[src/rtl/instruction_fetch.sv]
`default_nettype none
// ============================================================================
// Module      : instruction_fetch
// Description : Program counter and fetch stage. Addresses a combinational
//               program ROM, captures the returned word into an instruction
//               register handed to decode over valid/ready, follows branch
//               redirects and stops fetching after a HALT is consumed.
// Revision    : 1.0 - initial release
// ============================================================================
module instruction_fetch #(
  parameter int                ADDR_W   = 4,
  parameter int                INSTR_W  = 8,
  parameter logic [ADDR_W-1:0] RESET_PC = '0,
  parameter logic [3:0]        HALT_OP  = 4'b0111,
  parameter int                CNT_W    = 8
) (
  input  logic               clk,
  input  logic               rst_n,
  output logic [ADDR_W-1:0]  imem_addr,
  input  logic [INSTR_W-1:0] imem_instr,
  output logic               ir_valid,
  input  logic               ir_ready,
  output logic [INSTR_W-1:0] ir_instr,
  output logic [ADDR_W-1:0]  ir_pc,
  input  logic               branch_taken,
  input  logic [ADDR_W-1:0]  branch_target,
  output logic               halted,
  output logic [CNT_W-1:0]   fetch_cnt
);

  localparam logic [CNT_W-1:0]  C_CNT_MAX = '1;
  localparam logic [ADDR_W-1:0] C_PC_ONE  = {{(ADDR_W-1){1'b0}}, 1'b1};

  typedef enum logic [1:0] {
    ST_RUN       = 2'd0,
    ST_HALT_PEND = 2'd1,
    ST_HALTED    = 2'd2
  } state_t;

  state_t              state_q,    state_d;
  logic [ADDR_W-1:0]   pc_q,       pc_d;
  logic                ir_valid_q, ir_valid_d;
  logic [INSTR_W-1:0]  ir_instr_q, ir_instr_d;
  logic [ADDR_W-1:0]   ir_pc_q,    ir_pc_d;
  logic                halted_q,   halted_d;
  logic [CNT_W-1:0]    cnt_q,      cnt_d;

  logic                accept;
  logic                slot_free;
  logic                is_halt;

  assign accept    = ir_valid_q & ir_ready;
  assign slot_free = ~ir_valid_q | accept;
  assign is_halt   = (imem_instr[INSTR_W-1 -: 4] == HALT_OP);

  // Next-state logic: redirect dominates, otherwise the fetch FSM decides.
  always_comb begin
    state_d    = state_q;
    pc_d       = pc_q;
    ir_valid_d = ir_valid_q;
    ir_instr_d = ir_instr_q;
    ir_pc_d    = ir_pc_q;
    halted_d   = halted_q;
    cnt_d      = cnt_q;

    // Delivered-instruction counter; counts an accept even during a redirect.
    if (accept && (cnt_q != C_CNT_MAX)) begin
      cnt_d = cnt_q + {{(CNT_W-1){1'b0}}, 1'b1};
    end

    if (branch_taken) begin
      // Flush the IR and restart at the target; cancels any pending HALT.
      pc_d       = branch_target;
      ir_valid_d = 1'b0;
      state_d    = ST_RUN;
      halted_d   = 1'b0;
    end else begin
      unique case (state_q)
        ST_RUN: begin
          if (slot_free) begin
            ir_instr_d = imem_instr;
            ir_pc_d    = pc_q;
            ir_valid_d = 1'b1;
            if (is_halt) begin
              // Park the PC on the HALT so nothing beyond it is fetched.
              state_d = ST_HALT_PEND;
            end else begin
              pc_d = pc_q + C_PC_ONE;
            end
          end
        end
        ST_HALT_PEND: begin
          if (accept) begin
            ir_valid_d = 1'b0;
            halted_d   = 1'b1;
            state_d    = ST_HALTED;
          end
        end
        ST_HALTED: begin
          // Fetch idle until a redirect or reset.
        end
        default: begin
          state_d = ST_RUN;
        end
      endcase
    end
  end

  // State and output registers with asynchronous reset.
  always_ff @(posedge clk or negedge rst_n) begin
    if (!rst_n) begin
      state_q    <= ST_RUN;
      pc_q       <= RESET_PC;
      ir_valid_q <= 1'b0;
      ir_instr_q <= '0;
      ir_pc_q    <= '0;
      halted_q   <= 1'b0;
      cnt_q      <= '0;
    end else begin
      state_q    <= state_d;
      pc_q       <= pc_d;
      ir_valid_q <= ir_valid_d;
      ir_instr_q <= ir_instr_d;
      ir_pc_q    <= ir_pc_d;
      halted_q   <= halted_d;
      cnt_q      <= cnt_d;
    end
  end

  assign imem_addr = pc_q;
  assign ir_valid  = ir_valid_q;
  assign ir_instr  = ir_instr_q;
  assign ir_pc     = ir_pc_q;
  assign halted    = halted_q;
  assign fetch_cnt = cnt_q;

endmodule
`default_nettype wire

[config.mk]
export PLATFORM = ihp-sg13g2
export DESIGN_NAME = instruction_fetch
export DESIGN_NICKNAME = d
export VERILOG_FILES = /design/src/rtl/instruction_fetch.sv
export SDC_FILE = /design/constraint.sdc
export NUM_CORES = 1
export LEC_CHECK = 0
export BUFFER_PORTS_ARGS = -buffer_cell sg13g2_buf_1
export CORE_UTILIZATION = 52
export DETAILED_ROUTE_END_ITERATION = 10
export GPL_TIMING_DRIVEN = 0
export PLACE_DENSITY_LB_ADDON = 0.12
export SLEW_MARGIN = 20
export SYNTH_ARGS = -nofsm -noshare
export SYNTH_HDL_FRONTEND = slang
export SYNTH_SLANG_ARGS = --single-unit
export TNS_END_PERCENT = 30
[constraint.sdc]
create_clock -name clk -period 1.85 [get_ports clk]
set_input_delay 0.4625 -clock clk [delete_from_list [all_inputs] [get_ports clk]]
set_output_delay 0.4625 -clock clk [all_outputs]
set_load 0.02 [all_outputs]
==> flow_metrics.py <==
metrics = {
    "status": {
        "status": "finished, final reports clean",
    },
    "finish": {
        "n_antenna_cell": 0,
        "layout_common_cells": "buf_1 (49), dfrbpq_1 (28), mux2_1 (15)",
        "final_common_cell": "buf_1",
        "drive_gt1_frac": 0.0732,
        "final_nets": 182,
        "final_cell_area_mm2": 0.00270,
        "areaGrowthSynthToFinish_pct": 16.3,
        "n_fill_cell": 227,
        "post-route-util": 0.635,
    },
    "hold_path": {
        "min_from": "state_q[1]",
        "hold_class": "reg -> reg",
        "worstHoldPathCells": 1,
        "hold_end": "state_q[0]",
    },
    "global_route": {
        "gr-usage-all-layers": 0.0578,
        "grt_pass1_wl_um": 6490,
        "overflow": 0,
        "grt_max_degree": 9,
        "antenna_found_initial": 0,
        "grt_pass1_vias": 1004,
    },
    "timing": {
        "rsz0062_at_grt": "false",
        "worstMarginPinSlew_ns": 0.248,
        "finalSetupViolations": 0,
        "holdWs_ns": 0.312,
        "slew_headroom": 0.901,
        "drv_fanout": 0,
        "fmax_ghz": 0.816,
        "drv_slew": 0,
        "period_share": 0.662,
        "finalSetupTns_ns": 0,
        "fin_crit_ns": 1.23,
        "fin_skew_ns": 0.00752,
        "hold_viol": 0,
    },
    "setup_path": {
        "critPathArrivalTime_ns": 1.33,
        "startpoint": "branch_taken",
        "crit_chain": "buf_1 > nor3_2 > buf_2 > buf_1 > mux2_1",
        "cp_slowest_cell": "buf_1",
        "reg2reg_to": "ir_instr[2]",
        "r2r-start": "ir_valid",
        "cp_max_fo": 8,
        "cp.required_ns": 1.95,
        "r2r_slack_ns": 0.68,
        "crit_path_start_kind": "input port",
        "reg2reg_depth": 5,
        "crit_path_frequent_cell": "buf_1",
        "worstSetupPathType": "in -> reg",
        "max_stage_delay_ns": 0.21,
        "end_kind": "flop",
    },
    "run": {
        "drv_cap": 0,
    },
    "synth": {
        "yosys_register_bits": 28,
        "syn_nets": 129,
        "syn_inst": 113,
        "ys_types": 25,
        "netlist_area_mm2": 0.00232,
        "avgSynthCellArea_um2": 20.6,
        "yosysWarningCount": 1,
        "ys_seq_area_frac": 0.591,
    },
    "power": {
        "powerDensity_mw_per_mm2": 545,
        "total_power_mw": 1.47,
        "ir_drop_uv": 2150,
        "power.leakage_nw": 108,
    },
    "clocking": {
        "holdBufCountCts": 0,
        "cts-root-buf": "buf_2",
        "cts_buffers": 5,
        "cts_tree": "built",
        "cts_resized": 0,
        "clock_latency_ns": 0.21,
        "clock_path_buffers": 2,
        "path_clk_slew_ns": 0.08,
        "postCtsSetupRepairBufs": 0,
        "cts_sinks": 28,
        "htreeDepth": 2,
    },
    "floorplanning": {
        "tapCellCount": 0,
        "die_w_um": 102,
        "rows": 17,
        "die_h_um": 102,
        "die-area_mm2": 0.0104,
        "coreArea_mm2": 0.00426,
        "initial_utilization": 0.546,
        "ios": 42,
    },
    "routing": {
        "viasPerCell": 5.76,
        "firstDrtPassIters": 4,
        "drc_errors": 0,
        "ant_nets": 0,
        "vias": 944,
        "wl_per_cell_um": 24.8,
        "drt-total-wl_um": 4060,
        "first_iter_violations": 49,
    },
    "placed_design": {
        "portBuffers": 40,
        "place_area_mm2": 0.00266,
        "dp_hpwl_um": 3210,
        "gp_routability_congestion": 0.516,
    },
}
-- area by class of cell --
cell class / count / area [µm²] / share of cell area
Sequential cell: 28 / 1370 / 0.508
Clock buffer: 5 / 45.4 / 0.0168
Inverter: 5 / 27.2 / 0.0101
Buffer: 4 / 30.8 / 0.0114
Timing Repair Buffer: 46 / 334 / 0.124
Multi-Input combinational cell: 76 / 893 / 0.330
-- power breakdown --
group | total [mW] | internal [mW] | switching [mW]
sequential | 1.02 | 0.957 | 0.0643
combinational | 0.278 | 0.124 | 0.154
clock | 0.175 | 0.0546 | 0.120
total | 1.47 | 1.14 | 0.339
-- synth_stat cells, drive strengths merged --
master	count	area share
buf	4	0.013
nor3	4	0.019
xnor2	1	0.0063
a21oi	9	0.035
o21ai	4	0.016
nand2	7	0.022
nand3	7	0.027
nand2b	5	0.020
dfrbpq	28	0.59
and2	2	0.0078
and3	1	0.0055
or2	3	0.012
a221oi	1	0.0063
and4	2	0.013
inv	5	0.012
nand3b	2	0.011
nor2b	4	0.019
a21o	4	0.022
nor2	3	0.0094
mux2	17	0.13
-- sequential cells by signal (all words and copies together), names as in the netlist --
name / flops
state_q: 2
ir_instr: 8
imem_addr: 4
ir_pc: 4
halted: 1
fetch_cnt: 8
ir_valid: 1
-- how the worst max path moves through the flow --
stage	endpoint	slack, ns
2_1_floorplan	fetch_cnt[6]	0.63
6_report	ir_instr[2]	0.62
5_1_grt	ir_instr[2]	0.55
3_5_place_dp	ir_pc[1]	0.39
3_3_place_gp	ir_instr[2]	0.49
4_1_cts	ir_instr[3]	0.62
-- kinds of logic after synthesis --
logic type,after synthesis,synth area share
XOR/XNOR,1,0.00625
flip-flops,28,0.591
AO/OA/AOI/OAI,18,0.0789
multiplexers,17,0.134
buffers and inverters,9,0.0250
AND/OR/NAND/NOR,40,0.165
-- metrics by stage --
step / std cells / setup slack (ns)
6_report: 164 / 0.625
5_1_grt: 164 / 0.548
4_1_cts: 164 / 0.617
3_5_place_dp: 159 / 0.389
3_3_place_gp: 153 / 0.485
2_1_floorplan: 113 / 0.628
-- critical path, delay by kind of cell --
family | cells | cell delay (ns)
buffers and inverters | 3 | 0.47
muxes | 1 | 0.21
and+or+nand+nor | 1 | 0.18
-- layer usage --
layer   wire (µm)  up-vias  track usage
Metal5          0        -            0
Metal4         39        0            0
Metal3       1740       12       0.0867
Metal2       2280      415        0.154
Metal1          -      517            -
(Power assumes the default switching activity.)
